`config.mk`:
```
export PLATFORM = asap7
export DESIGN_NAME = generador_de_secuencia
export DESIGN_NICKNAME = d
export VERILOG_FILES = /design/src/rtl/generador_de_secuencia.sv
export SDC_FILE = /design/constraint.sdc
export NUM_CORES = 1
export LEC_CHECK = 0
export BUFFER_PORTS_ARGS = -buffer_cell BUFx2_ASAP7_75t_R
export CELL_PAD_IN_SITES_DETAIL_PLACEMENT = 0
export CELL_PAD_IN_SITES_GLOBAL_PLACEMENT = 1
export CORE_MARGIN = 1.2
export CORE_UTILIZATION = 45
export CORNER = TC
export DETAILED_ROUTE_END_ITERATION = 6
export PLACE_DENSITY = 0.86
export SLEW_MARGIN = 5
export SYNTH_ARGS = -nofsm -noshare
export SYNTH_HDL_FRONTEND = slang
export SYNTH_SLANG_ARGS = --single-unit
```
`constraint.sdc`:
```
# times in ps, capacitances in fF
create_clock -name clk -period 410 [get_ports clk]
set_clock_uncertainty 15 [all_clocks]
set_input_delay 20.5 -clock clk [delete_from_list [all_inputs] [get_ports clk]]
set_output_delay 20.5 -clock clk [all_outputs]
set_load 0.5 [all_outputs]
```
`src/rtl/generador_de_secuencia.sv`:
```
// Serial pattern generator: shifts a captured pattern MSB-first onto w,
// optionally looping, with a one-cycle DONE pulse after a single pass.
// Every output is registered; the next-output values come from the
// next-state decode so no input reaches an output without a flop.
//
// Handshake: start is sampled on the rising edge while the FSM is in IDLE
// or DONE; a legal request (1 <= len <= WIDTH) is taken in that same edge.
// There is no backpressure. w is meaningful only while w_valid is 1.
// stop outranks start in every state.
// The loop request input is named repeat_en because "repeat" is a
// reserved word in SystemVerilog.
module generador_de_secuencia #(
    parameter  int WIDTH = 8,
    localparam int LW    = $clog2(WIDTH) + 1
) (
    input  logic             clk,
    input  logic             reset_n,
    input  logic             start,
    input  logic [WIDTH-1:0] data,
    input  logic [LW-1:0]    len,
    input  logic             repeat_en,
    input  logic             stop,
    output logic             w,
    output logic             w_valid,
    output logic             busy,
    output logic             done,
    output logic [1:0]       dbg_state
);

    typedef enum logic [1:0] {
        S_IDLE  = 2'd0,
        S_SHIFT = 2'd1,
        S_DONE  = 2'd2
    } state_t;

    state_t           state_q, state_d;
    logic [WIDTH-1:0] data_q;
    logic [LW-1:0]    len_q;
    logic             rpt_q;
    logic [LW-1:0]    cnt_q, cnt_d;
    logic             load;
    logic             len_legal;

    logic             w_d, w_valid_d, busy_d, done_d;
    logic [WIDTH-1:0] bit_src;
    logic [WIDTH-1:0] bit_shifted;

    assign len_legal = (len != '0) && (len <= LW'(WIDTH));
    assign dbg_state = state_q;

    // State, bit counter and captured request registers.
    always_ff @(posedge clk or negedge reset_n) begin
        if (!reset_n) begin
            state_q <= S_IDLE;
            cnt_q   <= '0;
            data_q  <= '0;
            len_q   <= '0;
            rpt_q   <= 1'b0;
        end else begin
            state_q <= state_d;
            cnt_q   <= cnt_d;
            if (load) begin
                data_q <= data;
                len_q  <= len;
                rpt_q  <= repeat_en;
            end
        end
    end

    // Next-state decode; cnt is the index of the bit that will be on w.
    always_comb begin
        state_d = state_q;
        cnt_d   = cnt_q;
        load    = 1'b0;
        case (state_q)
            S_IDLE: begin
                if (start && !stop && len_legal) begin
                    state_d = S_SHIFT;
                    load    = 1'b1;
                end
            end
            S_SHIFT: begin
                if (stop) begin
                    state_d = S_IDLE;
                end else if (cnt_q == '0) begin
                    if (rpt_q) begin
                        cnt_d = len_q - LW'(1);
                    end else begin
                        state_d = S_DONE;
                    end
                end else begin
                    cnt_d = cnt_q - LW'(1);
                end
            end
            S_DONE: begin
                if (!stop && start && len_legal) begin
                    state_d = S_SHIFT;
                    load    = 1'b1;
                end else begin
                    state_d = S_IDLE;
                end
            end
            default: state_d = S_IDLE;
        endcase
        if (load) begin
            cnt_d = len - LW'(1);
        end
    end

    // Next-output decode from the state being entered.
    always_comb begin
        w_d         = 1'b0;
        w_valid_d   = 1'b0;
        busy_d      = 1'b0;
        done_d      = 1'b0;
        bit_src     = load ? data : data_q;
        bit_shifted = bit_src >> cnt_d;
        case (state_d)
            S_SHIFT: begin
                w_d       = bit_shifted[0];
                w_valid_d = 1'b1;
                busy_d    = 1'b1;
            end
            S_DONE: begin
                busy_d = 1'b1;
                done_d = 1'b1;
            end
            default: begin
                w_d = 1'b0;
            end
        endcase
    end

    // Output registers.
    always_ff @(posedge clk or negedge reset_n) begin
        if (!reset_n) begin
            w       <= 1'b0;
            w_valid <= 1'b0;
            busy    <= 1'b0;
            done    <= 1'b0;
        end else begin
            w       <= w_d;
            w_valid <= w_valid_d;
            busy    <= busy_d;
            done    <= done_d;
        end
    end

endmodule

```
---- Word-level counts from Yosys, hierarchy flattened ----
Index checks and enable logic that the tools add are counted.
cells by class
  add/subtract/negate cells ............... 3
  multiply operators ...................... 0
  divide/modulo/power cells ............... 0
  magnitude comparators ................... 1
  equal/unequal tests ..................... 4
  shifts and indexed selects .............. 1
  multiplexer cells ....................... 18
  bitwise logic cells ..................... 0
  reductions and logical operators ........ 9
operators by type and width
  operator                                                            count
  4-bit 2-to-1 mux                                                    5
  4-bit by 1-bit subtractor with 4-bit output, second input constant  3
  2-bit 2-to-1 mux                                                    4
  8-bit 2-to-1 mux                                                    1
  8-bit by 4-bit right shift with 1-bit output                        1
  1-bit 2-to-1 mux                                                    7
  2-bit one-hot mux with 3 select lines                               1
  2-bit by 1-bit == test with 1-bit output, second input constant     2
  2-bit == test, second input constant                                2
  4-bit less-or-equal comparator, second input constant               1
  4-bit zero test                                                     1
  4-bit nonzero test                                                  1
  2-bit OR reduction                                                  2
  1-bit logical AND                                                   3
  2-bit zero test                                                     1
  1-bit zero test                                                     1
storage, ports and cells
  register bits after elaboration ......... 23
  bits in latches ......................... 0
  RAM bits ................................ 0
  bits in read-only memories .............. 0
  logic and storage cells ................. 45
  memories ................................ 0

---- Longest topological paths before layout ----
Gate-level depths: netlist (run 1).
  depth in word-level cells ............... 8
  mapped depth ............................ 9
  gate-level depth less buffers ........... 7

---- Worst setup path before layout (run 1) ----
OpenSTA, ideal clock, no wires.
  path type ............................... register to register
  start ................................... register len_q[1]
  end ..................................... register w
  arrival ................................. 261.2 ps
  slack ................................... 112.0 ps
  stages on the path, launching flop included .. 8
  buffers on the path ..................... 0
  path through ............................ DFFASRHQNx1 XOR2x2 OA211x2 OR3x1 AOI22x1 NOR3x1 OAI21x1 AND4x2
on the way
  cells in the longest elaborated chain, start to end .. 8
ends and longest elaborated chain
  what                                          RTL line  source
  start: declaration                            38        logic [LW-1:0] len_q;
  start signal: assignment                      64        len_q <= len;
  4-bit by 1-bit subtractor with 4-bit output   87        cnt_d = len_q - LW'(1);
  4-bit 2-to-1 mux                              86        if (rpt_q) begin
  4-bit 2-to-1 mux                              85        end else if (cnt_q == '0) begin
  4-bit 2-to-1 mux                              83        if (stop) begin
  4-bit 2-to-1 mux                              75        case (state_q)
  4-bit 2-to-1 mux                              105       if (load) begin
  named net cnt_d[1]                            40        logic [LW-1:0] cnt_q, cnt_d;
  8-bit by 4-bit right shift with 1-bit output  117       bit_shifted = bit_src >> cnt_d;
  1-bit 2-to-1 mux                              118       case (state_d)
  named net w_d                                 44        logic w_d, w_valid_d, busy_d, done_d;
  end signal: assignment                        142       w <= w_d;
  end: declaration                              23        output logic w,
The timed path passes the listed nets, and every way through them passes these cells.
A chain may end at the register's enable or synchronous reset.

---- Final worst setup path (run 1) ----
Same ends and word-level chain as after synthesis.

==> impl_metrics.json, run 1 <==
{
  "critPathSlowestCell": "DFFASRHQNx1",
  "synth_flop_cell": "DFFASRHQNx1",
  "maxSlewViolCount": 0,
  "ctsRootBufferMaster": "BUFx2",
  "synthTopCellsByArea": "DFFASRHQNx1, OA21x2, NAND2x1",
  "drcViolationCount": 0,
  "cts_htree_levels": 1,
  "fin_crit_sh": 0.767,
  "yosys.area_share.simple": 0.248,
  "r2r_setup_slack_ps": 96,
  "cts_buffers": 3,
  "die_w_um": 8.85,
  "drive_above_1_share": 0.421,
  "clock_latency_ps": 50,
  "worstHoldPathCells": 4,
  "synth_xor_xnor_area_share": 0.0343,
  "min_period_ps": 314,
  "fp-row-count": 23,
  "synth_adder_area_share": 0,
  "rr_worst_depth": 7,
  "final_nets": 220,
  "grt_pass1_wl_um": 589,
  "synth_commonest_cells": "DFFASRHQNx1, NAND2x1, OA21x2, AO21x1, INVx1",
  "yosys_warnings": 1,
  "synth.distinct_cells": 30,
  "synth_comb_area_leader": "simple AND/OR/NAND/NOR gates",
  "relSlewSlack": 0.710,
  "holdPathEnd": "rpt_q",
  "path_clk_slew_ps": 38,
  "io_pins": 23,
  "routedWlPerCell_um": 1.41,
  "track_usage": 0.0579,
  "fmax_mhz": 3180,
  "ys_ff_latch": 21,
  "drv_cap": 0,
  "core-area_um2": 39.6,
  "grt_overflow": 0,
  "dr.pass1.iters": 3,
  "synth-seq-area-share": 0.426,
  "num_antenna_cells": 0,
  "port_buffers": 22,
  "rsz0062_at_grt": "no",
  "fin_tns_setup_ps": 0,
  "yosysMostFrequentCell": "DFFASRHQNx1",
  "crit_path_end_kind": "register",
  "die_h_um": 8.85,
  "min-delay-start": "repeat_en",
  "wl_um": 349,
  "viasPerCell": 5.69,
  "grt_pass1_vias": 1416,
  "status": "complete, no violations",
  "synth_top_area_share": 0.426,
  "tightest_slew_ps": 92.7,
  "cts_setup_buffers": 0,
  "ant_nets": 0,
  "max_stage_delay_ps": 83,
  "cts.sinks": 21,
  "whs_ps": 3.90,
  "path_class": "register to register",
  "finalSetupViolations": 0,
  "grt_max_degree": 23,
  "syn-instance-count": 132,
  "crit_path_start_kind": "register",
  "initial_utilization": 0.473,
  "drt_iter0_markers": 34,
  "synth_compound_area_frac": 0.228,
  "gp_congestion": 0.515,
  "clk_path_buf_depth": 2,
  "p_leak_nw": 15.9,
  "worst_r2r_endpoint": "w",
  "num_vias": 1412,
  "worstPathRequired_ps": 429,
  "avgSynthCellArea_um2": 0.142,
  "dpl.hpwl_um": 262,
  "fin_util": 0.618,
  "power_density_nw_per_um2": 8600,
  "synth.cell_area_um2": 18.7,
  "cts_tree": "done",
  "hold_path.class": "input port to register",
  "irDropWorstVdd_v": 0.00232,
  "path_cells": "XOR2x2 > OA211x2 > OR3x1 > AOI22x1 > NOR3x1 > OAI21x1 > AND4x2",
  "crit_fanout": 5,
  "area_delta_synth_final_pct": 30.6,
  "dieArea_um2": 78.3,
  "arrival_ps": 333,
  "r2r_start": "len_q[1]",
  "async_flop_share": 1.00,
  "finalHoldViolCount": 0,
  "yosysTopAreaCell": "DFFASRHQNx1"
}
-- power breakdown --
part | switching (mW) | total [mW] | internal (mW) | leakage (nW)
clock network | 0.0204 | 0.0292 | 0.00881 | 0.307
registers | 0.0156 | 0.0878 | 0.0722 | 3.70
logic | 0.0420 | 0.0932 | 0.0513 | 11.9
total | 0.0779 | 0.210 | 0.132 | 15.9
-- state kept, by name, summed over array words and instances, names as in the netlist --
name     count
w_valid      1
cnt_q        4
w            1
len_q        4
done         1
data_q       8
rpt_q        1
busy         1
-- stage by stage --
stage                     instances  total power [mW]  area (um2)  setup slack (ps)
after CTS                       248             0.211        24.4              96.4
after detailed placement        214             0.178        21.9              85.0
after global routing            248             0.219        24.4              87.2
final                           248             0.210        24.4              95.7
after floorplan                 152             0.165        19.6               112
after global placement          214             0.178        21.9              91.0
-- repair_timing --
item	4_1_cts	5_1_grt
gates resized for setup	0	0
endpoints found under the setup margin	0	0
endpoints found under the hold margin	36	0
hold buffers	30	0
-- layer usage --
layer | vias up | share of wire | GRT usage | wire [um]
M5 | 0 | 0.043 | 0.0259 | 15
M7 | - | 0 | 0 | 0
M3 | 51 | 0.48 | 0.116 | 168
M4 | 13 | 0.072 | 0.0180 | 25
M6 | 0 | 0 | 0 | 0
M1 | 576 | - | - | -
M2 | 772 | 0.40 | 0.122 | 140
-- cell type report --
type	instances	area [um2]
Tap cell	46	1.34
Sequential cell	21	7.96
Tie cell	21	0.919
Fill cell	233	15.1
Clock buffer	3	0.219
Clock inverter	1	0.0875
Multi-Input combinational cell	92	9.55
Timing Repair Buffer	53	3.88
Inverter	11	0.481
-- worst max-delay path by stage --
stage               startpoint  endpoint  slack (ps)
finish                len_q[1]         w          96
global placement        len[0]         w          91
floorplan             len_q[1]         w         112
CTS                   len_q[1]         w          96
detailed placement      len[0]         w          85
global route          len_q[1]         w          87
-- cell usage in the layout (no fill, tap or decap) --
| cell type | instances |
|---|---|
| AND2x2 | 1 |
| AND2x4 | 1 |
| AND3x1 | 1 |
| AND3x2 | 2 |
| AND4x1 | 4 |
| AND4x2 | 1 |
| AO21x1 | 11 |
| AO32x1 | 4 |
| AOI21x1 | 3 |
| AOI22x1 | 2 |
| BUFx2 | 55 |
| BUFx3 | 1 |
| DFFASRHQNx1 | 21 |
| INVx1 | 11 |
| INVx4 | 1 |
| NAND2x1 | 15 |
| NAND2x2 | 1 |
| NOR2x1 | 10 |
| NOR2x2 | 1 |
| NOR3x1 | 1 |
| OA211x2 | 2 |
| OA21x2 | 13 |
| OAI21x1 | 3 |
| OAI22x1 | 2 |
| OR2x2 | 1 |
| OR3x1 | 4 |
| OR3x2 | 1 |
| OR4x1 | 4 |
| TIEHIx1 | 21 |
| XOR2x2 | 4 |
-- critical path, delay by kind of cell, from the launching register on --
family	cells	cell delay [ps]
simple gates	3	89
flops	1	83
compound gates	3	75
xor+xnor	1	37
-- kinds of logic after synthesis --
group                  count (synthesis)
XOR/XNOR                               4
flip-flops                            21
buffers and inverters                 18
AND/OR/NAND/NOR                       48
other                                  1
AO/OA/AOI/OAI                         40
(Power assumes the default switching activity.)
==> inputs of run 2 (changes only) <==
Clock period 410 ps to 300 ps, I/O delays scaled along.
==> run 2 against run 1 <==
Effect of this change:
- largest power group unchanged
- sequential share of layout area fell by 2.1 points
- highest routed layer unchanged
- global-route usage grew 0.31 points
- via count increased by 9.8%
- the flow now finishes with violations (negative setup slack)
==> impl_metrics.json, run 2 (same netlist as run 1, synthesis figures left out) <==
{
  "grt_pass1_vias": 1459,
  "drive_above_1_share": 0.470,
  "routedWlPerCell_um": 1.38,
  "num_antenna_cells": 0,
  "dieArea_um2": 78.3,
  "path_cells": "OR4x1 > BUFx3 > AOI22x1 > AOI22x1 > AND4x1 > OAI21x1 > AND4x2",
  "num-fill-cells": 210,
  "ctsRootBufferMaster": "BUFx2",
  "path_clk_slew_ps": 38,
  "gp_congestion": 0.503,
  "irDropWorstVdd_v": 0.00379,
  "clk_path_buf_depth": 2,
  "final_nets": 237,
  "crit_path_end_kind": "register",
  "crit_path_start_kind": "register",
  "crit_buf_inv": 1,
  "min_period_ps": 301,
  "drv_cap": 0,
  "cts_tree": "done",
  "port_buffers": 22,
  "wl_m2_um": 144,
  "fp-row-count": 23,
  "cts_htree_levels": 1,
  "final_common_cell": "BUFx2",
  "layout_common_cells": "BUFx2, DFFASRHQNx1, TIEHIx1",
  "crit_fanout": 5,
  "io_pins": 23,
  "path_delay_family": "simple AND/OR/NAND/NOR gates",
  "viasPerCell": 5.85,
  "path_class": "register to register",
  "drt_iter0_markers": 28,
  "status": "finished, violations left",
  "fin_tns_setup_ps": -0.726,
  "p_total_uw": 311,
  "maxSlewViolCount": 0,
  "num_vias": 1550,
  "critPathSlowestCell": "DFFASRHQNx1",
  "grt_pass1_wl_um": 620,
  "hold_path.class": "input port to register",
  "ant_nets": 0,
  "grt_max_degree": 22,
  "die_h_um": 8.85,
  "arrival_ps": 318,
  "tightest_slew_ps": 91.8,
  "cp_common_cell": "AOI22x1",
  "drcViolationCount": 0,
  "rsz0062_at_grt": "yes",
  "violations": "negative setup slack",
  "fmax_mhz": 3330,
  "fin_util": 0.661,
  "worstPathRequired_ps": 318,
  "die_w_um": 8.85,
  "finalSetupViolations": 1,
  "wl_m3_um": 173,
  "setup_ws_ps": -0.726,
  "power_density_nw_per_um2": 11900,
  "grt_overflow": 0,
  "dpl.hpwl_um": 268,
  "core-area_um2": 39.6,
  "initial_utilization": 0.473,
  "largest_register_ffs": 8,
  "track_usage": 0.0611,
  "m4RoutedLength_um": 30,
  "area_delta_synth_final_pct": 39.8,
  "top_register": "data_q",
  "cts_buffers": 3,
  "clock_latency_ps": 48,
  "wl_um": 366,
  "finalHoldViolCount": 0,
  "cts.sinks": 21,
  "relSlewSlack": 0.713,
  "p_leak_nw": 18.5,
  "max_stage_delay_ps": 80,
  "largestRegisters": "data_q: 8 flops, cnt_q: 4 flops, len_q: 4 flops",
  "fin_crit_sh": 1.00,
  "dr.pass1.iters": 2
}
run 2: cell count changes in the layout (fill, tap and decap cells not counted):
cell | previous run | this run
BUFx3 | 1 | 13
BUFx2 | 55 | 59
AND3x1 | 1 | 0
AND3x4 | 0 | 1
BUFx10 | 0 | 1
BUFx6f | 0 | 1
INVx4 | 1 | 0
run 2: power by group:
group	total [mW]	switching [mW]	internal (mW)
logic	0.145	0.0648	0.0799
registers	0.116	0.0172	0.0988
clock network	0.0506	0.0263	0.0243
total	0.311	0.108	0.203
run 2: repair_timing:
item | 4_1_cts | 5_1_grt
endpoints found under the hold margin | 36 | 4
endpoints found under the setup margin | 1 | 1
setup buffers | 2 | 0
gates resized for setup | 1 | 0
hold buffers | 30 | 4
pin swaps | 8 | 5
run 2: final cells by class:
type                    count  area (um2)  share of cell area
flip-flops and latches     21        7.96               0.304
inverters                  11       0.481              0.0184
clock buffers               4       0.423              0.0162
tie cells                  21       0.919              0.0351
repair buffers             70        5.37               0.205
well taps                  46        1.34              0.0513
multi-input cells          92        9.67               0.370
run 2: routing by layer:
metal	track usage	up-vias	share of wire
M3	0.119	86	0.47
M4	0.0153	15	0.082
M1	-	610	-
M2	0.136	839	0.39
M6	0	0	0
M5	0.0276	0	0.046
M7	0	-	0
run 2: worst paths after layout:
| kind | startpoint | to | slack [ps] | depth (start not counted) |
|---|---|---|---|---|
| setup / recovery | w_valid | w | -0.7 | 7 |
| min in group asynchronous | reset_n | cnt_q[2] | 4 | 4 |
| max in group asynchronous | reset_n | len_q[0] | 241 | 4 |
| hold reg to reg | data_q[6] | data_q[6] | 52 | 2 |
| setup reg to reg | w_valid | w | -0.7 | 7 |
| hold / removal | data[6] | data_q[6] | 1 | 4 |
run 2: worst register-to-register path, delay by kind of cell, from the launching register on:
| kind | cells | stage delay (ps) |
|---|---|---|
| compound gates | 3 | 53 |
| flops | 1 | 80 |
| simple gates | 3 | 113 |
| buf+inv | 1 | 24 |
run 2: metrics by stage:
| stage | setup slack, ps | hold WS (ps) | instances | instance area, um2 |
|---|---|---|---|---|
| after CTS | 0.147 | 0.673 | 261 | 25.9 |
| after global placement | 4.01 | 17.4 | 225 | 23.0 |
| after global routing | -13.3 | 0.209 | 265 | 26.2 |
| after floorplan | 2.05 | -21.2 | 152 | 19.6 |
| after detailed placement | -0.581 | 16.9 | 225 | 23.0 |
| final | -0.726 | 1.40 | 265 | 26.2 |
